$ cat src/rtl/debug_loader.sv
// rtl/debug_loader.sv - UART-driven instruction loader and run/step controller for the MIPS pipeline
module debug_loader #(
  parameter int         NB_DATA     = 32,
  parameter int         NB_BYTE     = 8,
  parameter int         NB_ADDR     = 32,
  parameter int         ADDR_STEP   = 4,
  parameter int         MAX_INSTR   = 64,
  parameter logic [5:0] HALT_OPCODE = 6'b111111
) (
  input  logic               clk,
  input  logic               i_rst,
  input  logic [NB_BYTE-1:0] i_rx_data,
  input  logic               i_rx_valid,
  input  logic               i_tx_ready,
  input  logic               i_pipe_halted,
  output logic [NB_BYTE-1:0] o_tx_data,
  output logic               o_tx_valid,
  output logic               o_we_IF,
  output logic [NB_DATA-1:0] o_instruction_data,
  output logic [NB_ADDR-1:0] o_inst_addr,
  output logic               o_halt,
  output logic               o_pipe_rst_n,
  output logic               o_error
);
  localparam int NB_BCNT = $clog2(NB_DATA / NB_BYTE);
  localparam int NB_WCNT = $clog2(MAX_INSTR + 1);
  localparam int NB_PART = NB_DATA - NB_BYTE;
  localparam logic [NB_BCNT-1:0] LAST_BYTE = NB_BCNT'(NB_DATA / NB_BYTE - 1);
  localparam logic [NB_WCNT-1:0] WCNT_MAX  = NB_WCNT'(MAX_INSTR);
  localparam logic [NB_ADDR-1:0] ASTEP     = NB_ADDR'(ADDR_STEP);
  localparam logic [NB_BYTE-1:0] CMD_L = NB_BYTE'(8'h4C);
  localparam logic [NB_BYTE-1:0] CMD_R = NB_BYTE'(8'h52);
  localparam logic [NB_BYTE-1:0] CMD_S = NB_BYTE'(8'h53);
  localparam logic [NB_BYTE-1:0] RSP_E = NB_BYTE'(8'h45);
  localparam logic [NB_BYTE-1:0] RSP_K = NB_BYTE'(8'h4B);
  localparam logic [NB_BYTE-1:0] RSP_D = NB_BYTE'(8'h44);

  typedef enum logic [2:0] {IDLE, LOAD, WRITE, PIPE_RST, RUN, STEP, RESP} state_t;

  state_t             state_q, state_d;
  logic [NB_BCNT-1:0] byte_cnt_q, byte_cnt_d;
  logic [NB_WCNT-1:0] word_cnt_q, word_cnt_d;
  logic [NB_PART-1:0] part_q, part_d;
  logic [NB_DATA-1:0] data_q, data_d;
  logic [NB_ADDR-1:0] addr_q, addr_d;
  logic [NB_BYTE-1:0] tx_data_q, tx_data_d;
  logic we_q, we_d, halt_q, halt_d, prst_n_q, prst_n_d;
  logic tx_valid_q, tx_valid_d, err_q, err_d, sub_q, sub_d;

  always_ff @(posedge clk or posedge i_rst) begin
    if (i_rst) begin
      state_q    <= IDLE;
      byte_cnt_q <= '0;
      word_cnt_q <= '0;
      part_q     <= '0;
      data_q     <= '0;
      addr_q     <= '0;
      tx_data_q  <= '0;
      we_q       <= 1'b0;
      halt_q     <= 1'b1;
      prst_n_q   <= 1'b0;
      tx_valid_q <= 1'b0;
      err_q      <= 1'b0;
      sub_q      <= 1'b0;
    end else begin
      state_q    <= state_d;
      byte_cnt_q <= byte_cnt_d;
      word_cnt_q <= word_cnt_d;
      part_q     <= part_d;
      data_q     <= data_d;
      addr_q     <= addr_d;
      tx_data_q  <= tx_data_d;
      we_q       <= we_d;
      halt_q     <= halt_d;
      prst_n_q   <= prst_n_d;
      tx_valid_q <= tx_valid_d;
      err_q      <= err_d;
      sub_q      <= sub_d;
    end
  end

  always_comb begin
    state_d    = state_q;
    byte_cnt_d = byte_cnt_q;
    word_cnt_d = word_cnt_q;
    part_d     = part_q;
    data_d     = data_q;
    addr_d     = addr_q;
    tx_data_d  = tx_data_q;
    we_d       = 1'b0;
    halt_d     = halt_q;
    prst_n_d   = 1'b1;  // only PIPE_RST holds the pipeline in reset
    tx_valid_d = tx_valid_q;
    err_d      = err_q;
    sub_d      = sub_q;
    case (state_q)
      IDLE: if (i_rx_valid) begin
        case (i_rx_data)
          CMD_L: begin
            state_d = LOAD; addr_d = '0; byte_cnt_d = '0; word_cnt_d = '0; err_d = 1'b0;
          end
          CMD_R: begin state_d = RUN; err_d = 1'b0; end
          CMD_S: begin state_d = STEP; sub_d = 1'b0; err_d = 1'b0; end
          default: begin
            err_d = 1'b1; tx_data_d = RSP_E; tx_valid_d = 1'b1; state_d = RESP;
          end
        endcase
      end
      LOAD: if (i_rx_valid) begin
        if (byte_cnt_q == LAST_BYTE) begin
          data_d = {part_q, i_rx_data}; we_d = 1'b1; byte_cnt_d = '0; state_d = WRITE;
        end else begin
          part_d = {part_q[NB_PART-NB_BYTE-1:0], i_rx_data};
          byte_cnt_d = byte_cnt_q + 1'b1;
        end
      end
      WRITE: begin
        addr_d     = addr_q + ASTEP;
        word_cnt_d = word_cnt_q + 1'b1;
        if (data_q[NB_DATA-1 -: 6] == HALT_OPCODE) begin
          prst_n_d = 1'b0; halt_d = 1'b1; sub_d = 1'b0; state_d = PIPE_RST;
        end else if (word_cnt_d == WCNT_MAX) begin
          err_d = 1'b1; tx_data_d = RSP_E; tx_valid_d = 1'b1; state_d = RESP;
        end else begin
          state_d = LOAD;
        end
      end
      PIPE_RST: begin
        if (!sub_q) begin
          prst_n_d = 1'b0; sub_d = 1'b1;
        end else begin
          tx_data_d = RSP_K; tx_valid_d = 1'b1; state_d = RESP;
        end
      end
      RUN: begin
        if (i_pipe_halted) begin
          halt_d = 1'b1; tx_data_d = RSP_D; tx_valid_d = 1'b1; state_d = RESP;
        end else begin
          halt_d = 1'b0;
        end
      end
      STEP: begin
        // phase 0 opens the halt gate for one cycle, phase 1 closes it again
        if (!sub_q) begin
          if (i_pipe_halted) begin
            tx_data_d = RSP_D; tx_valid_d = 1'b1; state_d = RESP;
          end else begin
            halt_d = 1'b0; sub_d = 1'b1;
          end
        end else begin
          halt_d = 1'b1; tx_data_d = RSP_K; tx_valid_d = 1'b1; state_d = RESP;
        end
      end
      RESP: if (i_tx_ready) begin
        tx_valid_d = 1'b0; state_d = IDLE;
      end
      default: state_d = IDLE;
    endcase
  end

  assign o_tx_data          = tx_data_q;
  assign o_tx_valid         = tx_valid_q;
  assign o_we_IF            = we_q;
  assign o_instruction_data = data_q;
  assign o_inst_addr        = addr_q;
  assign o_halt             = halt_q;
  assign o_pipe_rst_n       = prst_n_q;
  assign o_error            = err_q;
endmodule
$ cat config.mk
export PLATFORM = ihp-sg13g2
export DESIGN_NAME = debug_loader
export DESIGN_NICKNAME = d
export VERILOG_FILES = /design/src/rtl/debug_loader.sv
export SDC_FILE = /design/constraint.sdc
export NUM_CORES = 1
export LEC_CHECK = 0
export CORE_MARGIN = 20
export CORE_UTILIZATION = 60
export DETAILED_ROUTE_END_ITERATION = 10
export DONT_BUFFER_PORTS = 1
export GPL_ROUTABILITY_DRIVEN = 0
export PLACE_DENSITY = 0.84
export SLEW_MARGIN = 20
export SYNTH_ARGS = -nofsm -noshare
export SYNTH_HDL_FRONTEND = slang
export SYNTH_SLANG_ARGS = --single-unit
$ cat constraint.sdc
create_clock -name clk -period 4.79 [get_ports clk]
set_input_delay 1.1975 -clock clk [delete_from_list [all_inputs] [get_ports clk]]
set_output_delay 1.1975 -clock clk [all_outputs]
set_load 0.03 [all_outputs]
# Word-level counts from Yosys, hierarchy flattened
# Index checks and enable logic that the tools add are counted.
[word_totals]
regBits = 114
output_inout_bits = 77
wordCells = 118
[op_classes]
addsub = 3
eq_ne = 24
muxes = 59
bitwise_logic = 1
n_reduce_logical = 18
[op_table]
columns = ["op", "count"]
rows = [
  ["$mux 32", 2],
  ["$pmux 32 s2", 1],
  ["$mux 8", 7],
  ["$pmux 8 s5", 1],
  ["$add 32x3->32 const B", 1],
  ["$mux 3", 9],
  ["$eq 8x7->1 const B", 3],
  ["$mux 1", 24],
  ["$ne 2x2->1 const B", 11],
  ["$pmux 3 s7", 1],
  ["$mux 7", 2],
  ["$pmux 7 s2", 1],
  ["$reduce_and 3->1", 4],
  ["$reduce_and 4->1", 3],
  ["$eq 3x3->1 const B", 3],
  ["$pmux 3 s3", 1],
  ["$mux 2", 4],
  ["$add 7x1->7 const B", 1],
  ["$eq 7x7->1 const B", 1],
  ["$reduce_and 7->1", 1],
  ["$eq 3x2->1 const B", 2],
  ["$eq 6x6->1 const B", 1],
  ["$pmux 1 s6", 1],
  ["$reduce_and 6->1", 1],
  ["other kinds (17)", 19],
]

# Logic depth before layout (Yosys ltp)
# Gate-level depths: netlist of the first run.
[depth]
depth_word = 5
mapped_depth = 8
ltp_nobuf = 5

# Least setup slack after synthesis of the first run
# Ideal clock, no wire load.
[synth_timing]
kind = "in2reg"
start = "input port i_rx_data[5]"
end = "register addr_q[14], in the netlist o_inst_addr[14]"
setup_ns = 0.122
arrival_ns = 2.048
path_slack_ns = 2.620
cell_stages = 7
n_path_buf = 3
cell_sequence = "buf_1 > nor3_1 > a21oi_1 > buf_4 > buf_4 > nor3_1 > mux2_1"
[synth_between]
elab_chain_len = 3
[synth_lines]
columns = ["item", "line_no", "source"]
rows = [
  ["from (decl)", "12", "input logic [NB_BYTE-1:0] i_rx_data,"],
  ["$eq 8x7->1", "98", "case (i_rx_data)"],
  ["$ne 2x2->1 (no source line)", "n/a", ""],
  ["$reduce_and 3->1 (no source line)", "n/a", ""],
  ["to (signal assigned)", "71", "addr_q <= addr_d;"],
  ["to (decl)", "45", "logic [NB_ADDR-1:0] addr_q, addr_d;"],
]
# Every way passes these cells.
# A chain may end at the register's enable or synchronous reset.

# Worst setup path in the final report of the first run
[layout_timing]
start = "input port i_rx_data[7]"
end = "register addr_q[23], in the netlist o_inst_addr[23]"
# The elaborated chain is that of the path after synthesis.

==> results of run 1 <==
registers in the layout, indices dropped and copies added (netlist names):
register	count
o_instruction_data	32
part_q	24
sub_q	1
o_we_IF	1
o_error	1
o_inst_addr	30
state_q	3
o_pipe_rst_n	1
word_cnt_q	7
o_halt	1
byte_cnt_q	2
o_tx_valid	1
o_tx_data	8
layer usage:
metal / vias up / share of wire (%) / global-route usage (%)
Metal1: 2031 / - / -
Metal5: - / 0 / 0
Metal2: 1878 / 55 / 21.6
Metal3: 92 / 43 / 12.5
Metal4: 0 / 2.2 / 0
worst register-to-register path, stage by stage (launching register included):
cell and delay (ns):
dfrbpq_1 0.31, nand4_1 0.48, nor4_2 0.34, buf_1 0.23, nand3_1 0.14, nor3_1 0.17, mux2_1 0.20
through the flow:
stage | cell area [µm²] | utilization [%] | cells
after floorplan | 10300 | - | 541
after global placement | 10200 | 62.7 | 554
after detailed placement | 10200 | 62.7 | 554
after CTS | 10600 | 65.1 | 571
after global routing | 10600 | 65.1 | 571
final | 10600 | 65.1 | 571
final cells by class:
cell class	count	area share [%]
flip-flops and latches	112	51.8
multi-input cells	357	39.2
clock buffers	17	3.70
repair buffers	52	3.56
inverters	31	1.59
tie cells	2	0.137
power breakdown:
group	total [mW]	internal (mW)	switching (mW)
Clock	0.458	0.252	0.206
Combinational	0.457	0.202	0.254
Sequential	1.75	1.55	0.200
Total	2.67	2.01	0.660
cells by family (layout without fill, tap and decap cells):
family | Yosys count | after routing | share of synthesized area, %
and+or+nand+nor | 212 | 212 | 19.9
DFF | 112 | 112 | 53.5
muxes | 86 | 86 | 15.2
buffers and inverters | 70 | 100 | 5.91
AOI/OAI and AO/OA | 59 | 59 | 5.45
other | 1 | 2 | 0.0707
layout by cell type, fill, tap and decap left out:
cell type / netlist / routed
nor3_2: 5 / 5
nand2b_1: 5 / 5
nor3_1: 26 / 26
and4_1: 6 / 6
a21oi_1: 26 / 26
buf_4: 17 / 1
tielo: 1 / 2
nor4_1: 10 / 10
dfrbpq_1: 112 / 112
nand4_1: 17 / 17
buf_8: 1 / 16
a22oi_1: 5 / 5
nor4_2: 5 / 5
or2_1: 3 / 3
or3_1: 7 / 7
and3_1: 3 / 3
nand2b_2: 1 / 1
nand3b_1: 1 / 1
nand2_1: 19 / 19
buf_1: 13 / 52
a221oi_1: 2 / 2
or4_1: 2 / 2
nor2_1: 48 / 48
mux2_1: 86 / 86
nor2b_1: 32 / 32
nand3_1: 15 / 15
o21ai_1: 25 / 25
inv_1: 31 / 31
a21o_1: 1 / 1
and2_1: 7 / 7
worst min-delay path by stage:
| stage | startpoint | to | slack, ns | cells past startpoint |
|---|---|---|---|---|
| finish | part_q[21] | part_q[21] | 0.32 | 1 |
| global route | part_q[21] | o_instruction_data[29] | 0.33 | 1 |
| CTS | part_q[22] | o_instruction_data[30] | 0.32 | 1 |
| detailed placement | part_q[22] | part_q[22] | 0.31 | 1 |
| global placement | part_q[21] | o_instruction_data[29] | 0.31 | 1 |
| floorplan | word_cnt_q[0] | word_cnt_q[0] | 0.29 | 2 |
==> impl_metrics.env, run 1 <==
export IMPL_cts_hold_buf=0
export IMPL_taps=0
export IMPL_wl_metal4_um=381
export IMPL_ys_warn_count=1
export IMPL_crit_top_cell="buf_1"
export IMPL_timing_final_ws_setup_ns=2.46
export IMPL_layout_min_cycle_time_ns=2.33
export IMPL_nets=586
export IMPL_ys_types=31
export IMPL_path_clk_slew_ns=0.04
export IMPL_place_ws_ns=2.13
export IMPL_grt_pass1_vias=3985
export IMPL_synth_seq_cells=112
export IMPL_yosysMostFrequentCell="dfrbpq_1"
export IMPL_dp_hpwl_um=13500
export IMPL_crit_start="i_rx_data[7]"
export IMPL_totalPowerFinal_mw=2.67
export IMPL_ys_flop_type="dfrbpq_1"
export IMPL_grt_pass1_wl_um=27500
export IMPL_cp_max_fo=8
export IMPL_route_metal3_wl_um=7470
export IMPL_hold_viol_final=0
export IMPL_min_period_over_period_pct=48.6
export IMPL_crit_buf_inv=3
export IMPL_ant_nets=0
export IMPL_cp_depth=8
export IMPL_fanout_violations=1
export IMPL_grt_max_degree=17
export IMPL_yosys_area_top_type_share_pct=53.5
export IMPL_ctsResizeCount=0
export IMPL_avgViaCountPerCell=7.01
export IMPL_cts_root_buf="buf_4"
export IMPL_initial_core_util_pct=63.0
export IMPL_nFillCells=763
export IMPL_netlist_instances=540
export IMPL_syn_area_um2=10300
export IMPL_worst_pin_slew_ns=0.486
export IMPL_critical_path_required_ns=5.01
export IMPL_drc=0
export IMPL_die_area_um2=29200
export IMPL_outcome="finished with violations"
export IMPL_relSlewSlack_pct=80.6
export IMPL_worst_r2r_startpoint="o_inst_addr[3]"
export IMPL_antenna_found_initial=0
export IMPL_fp_dieH_um=171
export IMPL_cts_made_buffers=17
export IMPL_drt_iter0_markers=201
export IMPL_syn_to_final_growth_pct=3.31
export IMPL_avgSynthCellArea_um2=19.0
export IMPL_max_stage_delay_ns=0.20
export IMPL_cp_start_kind="input pin"
export IMPL_num_antenna_cells=0
export IMPL_post_cts_setup_buffer_count=0
export IMPL_yosys_top_cells_area="dfrbpq_1, mux2_1, nor2_1, nor2b_1, buf_4"
export IMPL_maxCapViolCount=0
export IMPL_grt_use_total_pct=8.27
export IMPL_seqCellArea_um2=5490
export IMPL_critical_path_endpoint="o_inst_addr[23]"
export IMPL_violations="max-fanout violations"
export IMPL_critical_path_arrival_ns=2.55
export IMPL_io_pins=90
export IMPL_drtPass1Iterations=4
export IMPL_irDropWorstVdd_uv=2810
export IMPL_clock_sinks=112
export IMPL_finalSetupTns_ns=0
export IMPL_drive_gt1_share_pct=4.90
export IMPL_core_area_um2=16300
export IMPL_synth_largest_area_cell="dfrbpq_1"
export IMPL_timing_fmax_mhz=429
export IMPL_routed_wl_um=17300
export IMPL_rrSetupSlack_ns=2.81
export IMPL_fp_row_count=33
export IMPL_slew_violations=0
export IMPL_cts_buffer_depth=2
export IMPL_crit_type="input pin to flip-flop"
export IMPL_reg2regPathDepth=6
export IMPL_ys_seq_area_share_pct=53.5
export IMPL_path_cells="nand2b_2 -> nor3_1 -> a21oi_1 -> buf_1 -> buf_1 -> buf_1 -> nor3_1 -> mux2_1"
export IMPL_cts_tree="done"
export IMPL_hp_class="flip-flop to flip-flop"
export IMPL_htree_levels=4
export IMPL_overflow=0
export IMPL_vias=4001
export IMPL_endpoint_kind="flip-flop"
export IMPL_powerDensity_nw_per_um2=252
export IMPL_wl_metal2_um=9480
export IMPL_rsz0062_at_grt="false"
export IMPL_fin_hold_ws_ns=0.318
export IMPL_p_leak_nw=415
export IMPL_critPathTopFamily="buffers and inverters"
export IMPL_clock_latency_ns=0.33
export IMPL_wl_per_cell_um=30.4
export IMPL_multi_input_area_um2=4160
export IMPL_timing_rr_end="o_inst_addr[23]"
export IMPL_fin_worst_skew_ns=0.00365
export IMPL_netlist_top_cells_count="dfrbpq_1, mux2_1, nor2_1"
export IMPL_finalSetupViolCount=0
export IMPL_die_w_um=171
export IMPL_io_buffers=0
export IMPL_cpMaxStageDelayCell="mux2_1"
(Power assumes the default switching activity.)
==> run 2: changes to the inputs <==
==> constraint.sdc (replaced) <==
create_clock -name clk -period 2.45 [get_ports clk]
set_input_delay 0.6125 -clock clk [delete_from_list [all_inputs] [get_ports clk]]
set_output_delay 0.6125 -clock clk [all_outputs]
set_load 0.03 [all_outputs]
==> impl_metrics.env, run 2 (synthesized netlist as in run 1, its figures left out) <==
export IMPL_outcome="finished with violations"
export IMPL_violations="max-fanout violations"
export IMPL_largest_reg_flops=32
export IMPL_fp_row_count=33
export IMPL_drt_iter0_markers=229
export IMPL_path_clk_slew_ns=0.04
export IMPL_die_w_um=171
export IMPL_layout_commonest_cell="dfrbpq_1"
export IMPL_hold_viol_final=0
export IMPL_internal_power_mw=3.93
export IMPL_grt_pass1_wl_um=28200
export IMPL_io_buffers=0
export IMPL_irDropWorstVdd_uv=4510
export IMPL_cts_made_buffers=17
export IMPL_avgViaCountPerCell=7.16
export IMPL_place_ws_ns=0.466
export IMPL_slew_violations=0
export IMPL_cts_tree="done"
export IMPL_die_area_um2=29200
export IMPL_ctsResizeCount=0
export IMPL_timing_final_ws_setup_ns=0.694
export IMPL_powerDensity_nw_per_um2=494
export IMPL_initial_core_util_pct=63.0
export IMPL_grt_use_total_pct=8.46
export IMPL_clkPwrFrac_pct=17.4
export IMPL_layout_common_cells="dfrbpq_1, mux2_1, buf_1"
export IMPL_p_leak_nw=415
export IMPL_dp_hpwl_um=14100
export IMPL_pwr_share_seq_pct=65.2
export IMPL_cp_max_fo=8
export IMPL_min_period_over_period_pct=71.7
export IMPL_vias=4110
export IMPL_finalSetupTns_ns=0
export IMPL_relSlewSlack_pct=81.4
export IMPL_cts_buffer_depth=2
export IMPL_drc=0
export IMPL_crit_top_cell="buf_1"
export IMPL_routed_wl_um=18000
export IMPL_fanout_violations=1
export IMPL_syn_to_final_growth_pct=3.61
export IMPL_endpoint_kind="flip-flop"
export IMPL_grt_pass1_vias=4099
export IMPL_hp_class="flip-flop to flip-flop"
export IMPL_crit_type="flip-flop to flip-flop"
export IMPL_clock_latency_ns=0.34
export IMPL_grt_max_degree=17
export IMPL_path_cells="buf_1 -> buf_1 -> or3_1 -> nor4_2 -> and2_1 -> buf_1 -> buf_1 -> nor2_1 -> mux2_1"
export IMPL_worst_pin_slew_ns=0.466
export IMPL_cts_root_buf="buf_4"
export IMPL_finalSetupViolCount=0
export IMPL_fin_worst_skew_ns=0.00761
export IMPL_io_pins=90
export IMPL_clock_sinks=112
export IMPL_overflow=0
export IMPL_cp_start_kind="flip-flop"
export IMPL_critical_path_required_ns=2.67
export IMPL_fp_dieH_um=171
export IMPL_timing_fmax_mhz=569
export IMPL_nets=589
export IMPL_maxCapViolCount=0
export IMPL_wl_per_cell_um=31.3
export IMPL_power_frac_comb_pct=17.4
export IMPL_drive_gt1_share_pct=5.23
export IMPL_cts_hold_buf=0
export IMPL_critical_path_arrival_ns=1.97
export IMPL_p_sw_share_pct=25.1
export IMPL_core_area_um2=16300
export IMPL_nFillCells=761
export IMPL_drtPass1Iterations=4
export IMPL_htree_levels=4
export IMPL_taps=0
export IMPL_layout_min_cycle_time_ns=1.76
export IMPL_switching_power_mw=1.32
export IMPL_max_stage_delay_ns=0.22
export IMPL_num_antenna_cells=0
export IMPL_rsz0062_at_grt="false"
export IMPL_cpMaxStageDelayCell="and2_1"
export IMPL_antenna_found_initial=0
export IMPL_post_cts_setup_buffer_count=0
export IMPL_ant_nets=0
export IMPL_totalPowerFinal_mw=5.25
run 2: worst max-delay path, delay by kind of cell, from the launching register on:
family	cells	cell delay [ns]
simple gates	4	0.64
flops	1	0.21
mux	1	0.13
buf+inv	4	0.65
run 2: metal layers:
layer | wire (µm) | track usage, % | vias to the layer above
Metal1 | - | - | 2044
Metal2 | 9620 | 22.0 | 1931
Metal3 | 7780 | 12.9 | 135
Metal4 | 590 | 0.0473 | 0
Metal5 | 0 | 0 | -
run 2: path summary, 6_finish.rpt:
check,start,end,slack (ns),depth (start not counted)
max in group asynchronous,i_rst,o_inst_addr[29],1.41,3
max reg2reg,state_q[2],o_inst_addr[21],0.69,9
min in group asynchronous,i_rst,part_q[8],0.49,1
max,state_q[2],o_inst_addr[21],0.69,9
min,part_q[21],o_instruction_data[29],0.32,1
min reg2reg,part_q[21],o_instruction_data[29],0.32,1
run 2: per-stage QoR:
step | hold slack (ns) | std cells | cell area, µm² | util, %
after floorplan | 0.294 | 541 | 10300 | -
after global placement | 0.308 | 557 | 10200 | 62.9
after detailed placement | 0.309 | 557 | 10200 | 62.9
after CTS | 0.319 | 574 | 10600 | 65.3
after global routing | 0.330 | 574 | 10600 | 65.3
final | 0.316 | 574 | 10600 | 65.3
run 2: final cells by class:
cell class | count | area (µm²) | share of cell area [%]
inverter | 31 | 171 | 1.60
multi-input combinational | 357 | 4160 | 39.1
tie | 2 | 14.5 | 0.137
timing repair buffer | 55 | 406 | 3.82
clock buffer | 17 | 392 | 3.69
sequential | 112 | 5490 | 51.6
run 2: power by group through the flow:
stage,registers (mW),clock network [mW],logic (mW)
floorplan,3.35,0,0.774
global placement,3.45,0,0.856
detailed placement,3.46,0,0.897
CTS,3.44,0.929,0.903
global route,3.47,0.994,1.00
finish,3.42,0.917,0.913
==> run 3: changes to the inputs <==
==> constraint.sdc (replaced) <==
create_clock -name clk -period 1.65 [get_ports clk]
set_input_delay 0.4125 -clock clk [delete_from_list [all_inputs] [get_ports clk]]
set_output_delay 0.4125 -clock clk [all_outputs]
set_load 0.03 [all_outputs]
==> impl_metrics.env, run 3 (synthesized netlist as in run 1, its figures left out) <==
export IMPL_layout_min_cycle_time_ns=1.42
export IMPL_routed_wl_um=18500
export IMPL_cts_made_buffers=17
export IMPL_min_to="part_q[4]"
export IMPL_cts_root_buf="buf_4"
export IMPL_maxCapViolCount=0
export IMPL_vias=4198
export IMPL_io_pins=90
export IMPL_hp_class="input pin to flip-flop"
export IMPL_irDropWorstVdd_uv=7370
export IMPL_fin_hold_ws_ns=0.203
export IMPL_layout_commonest_cell="dfrbpq_1"
export IMPL_finalSetupViolCount=0
export IMPL_drive_gt1_share_pct=6.56
export IMPL_syn_to_final_growth_pct=6.95
export IMPL_cts_tree="done"
export IMPL_core_area_um2=16300
export IMPL_fp_row_count=33
export IMPL_endpoint_kind="flip-flop"
export IMPL_grt_max_degree=17
export IMPL_reg2regPathDepth=7
export IMPL_post_cts_setup_buffer_count=0
export IMPL_relSlewSlack_pct=86.2
export IMPL_layout_common_cells="dfrbpq_1, mux2_1, buf_1"
export IMPL_cts_buffer_depth=2
export IMPL_largest_reg_flops=32
export IMPL_cpMaxStageDelayCell="dfrbpq_1"
export IMPL_crit_start="state_q[2]"
export IMPL_crit_type="flip-flop to flip-flop"
export IMPL_dp_hpwl_um=14600
export IMPL_critical_path_arrival_ns=1.64
export IMPL_timing_rr_end="o_instruction_data[9]"
export IMPL_drc=0
export IMPL_grt_use_total_pct=8.82
export IMPL_overflow=0
export IMPL_io_buffers=0
export IMPL_worst_pin_slew_ns=0.347
export IMPL_drt_iter0_markers=194
export IMPL_cts_hold_buf=0
export IMPL_wl_metal2_um=10100
export IMPL_hold_viol_final=0
export IMPL_grt_pass1_wl_um=29300
export IMPL_finalSetupTns_ns=0
export IMPL_place_ws_ns=0.0250
export IMPL_rsz0062_at_grt="false"
export IMPL_max_stage_delay_ns=0.24
export IMPL_ant_nets=0
export IMPL_wl_metal4_um=604
export IMPL_htree_levels=4
export IMPL_num_antenna_cells=0
export IMPL_die_w_um=171
export IMPL_ctsResizeCount=0
export IMPL_taps=0
export IMPL_grt_pass1_vias=4189
export IMPL_slew_violations=0
export IMPL_p_leak_nw=402
export IMPL_worstHoldStart="i_rx_data[4]"
export IMPL_wl_per_cell_um=30.4
export IMPL_timing_final_ws_setup_ns=0.231
export IMPL_antenna_found_initial=0
export IMPL_fp_dieH_um=171
export IMPL_fin_worst_skew_ns=0.00651
export IMPL_clock_sinks=112
export IMPL_initial_core_util_pct=63.0
export IMPL_rrSetupSlack_ns=0.23
export IMPL_final_util_pct=67.4
export IMPL_violations="max-fanout violations"
export IMPL_min_path_cells=1
export IMPL_path_cells="buf_2 -> nor2_1 -> and2_1 -> nand2_1 -> or2_1 -> buf_1 -> mux2_1"
export IMPL_nets=625
export IMPL_maxUsedRoutingLayer="Metal4"
export IMPL_route_metal3_wl_um=7810
export IMPL_outcome="finished with violations"
export IMPL_die_area_um2=29200
export IMPL_drtPass1Iterations=5
export IMPL_totalPowerFinal_mw=7.88
export IMPL_avgViaCountPerCell=6.88
export IMPL_critical_path_required_ns=1.87
export IMPL_cp_start_kind="flip-flop"
export IMPL_timing_fmax_mhz=705
export IMPL_cp_max_fo=8
export IMPL_fanout_violations=1
export IMPL_worst_r2r_startpoint="state_q[2]"
export IMPL_powerDensity_nw_per_um2=718
export IMPL_clock_latency_ns=0.34
export IMPL_path_clk_slew_ns=0.04
export IMPL_min_period_over_period_pct=86.0
run 3: cell types whose count changed in the layout (fill, tap and decap cells not counted):
cell,previous run,this run
buf_1,54,80
buf_2,0,5
buf_4,2,3
buf_8,16,20
run 3: how the worst max path moves through the flow:
stage                       endpoint  slack [ns]  cells after the start
2_1_floorplan          byte_cnt_q[0]        0.05                      1
3_3_place_gp         o_inst_addr[29]        0.11                      6
3_5_place_dp          o_inst_addr[8]        0.02                      6
4_1_cts              o_inst_addr[31]        0.07                      5
5_1_grt              o_inst_addr[28]        0.09                      6
6_report       o_instruction_data[9]        0.23                      7
run 3: metrics by stage:
| stage | cells | area (µm²) |
|---|---|---|
| 2_1_floorplan | 541 | 10300 |
| 3_3_place_gp | 592 | 10600 |
| 3_5_place_dp | 592 | 10600 |
| 4_1_cts | 609 | 10900 |
| 5_1_grt | 610 | 11000 |
| 6_report | 610 | 11000 |
run 3: worst max-delay path, delay by kind of cell (launching register included):
kind,cells,cell delay [ns]
buffers and inverters,2,0.35
multiplexers,1,0.18
flip-flops,1,0.24
AND/OR/NAND/NOR,4,0.53
run 3: where the power goes:
group          internal [mW]  switching (mW)
Combinational          0.647           0.888
Clock                  0.732           0.621
Sequential              4.50           0.483
Total                   5.88            1.99
run 3: cell type report:
type                    instances  area, µm²
repair buffers                 91        749
flip-flops and latches        112       5490
tie cells                       2       14.5
fillers                       731       5310
inverters                      31        171
clock buffers                  17        392
multi-input cells             357       4160
run 3: routing by layer:
metal	vias up	global-route usage [%]
Metal2	1938	23.5
Metal4	0	0.0315
Metal1	2120	-
Metal3	140	13.0
Metal5	-	0
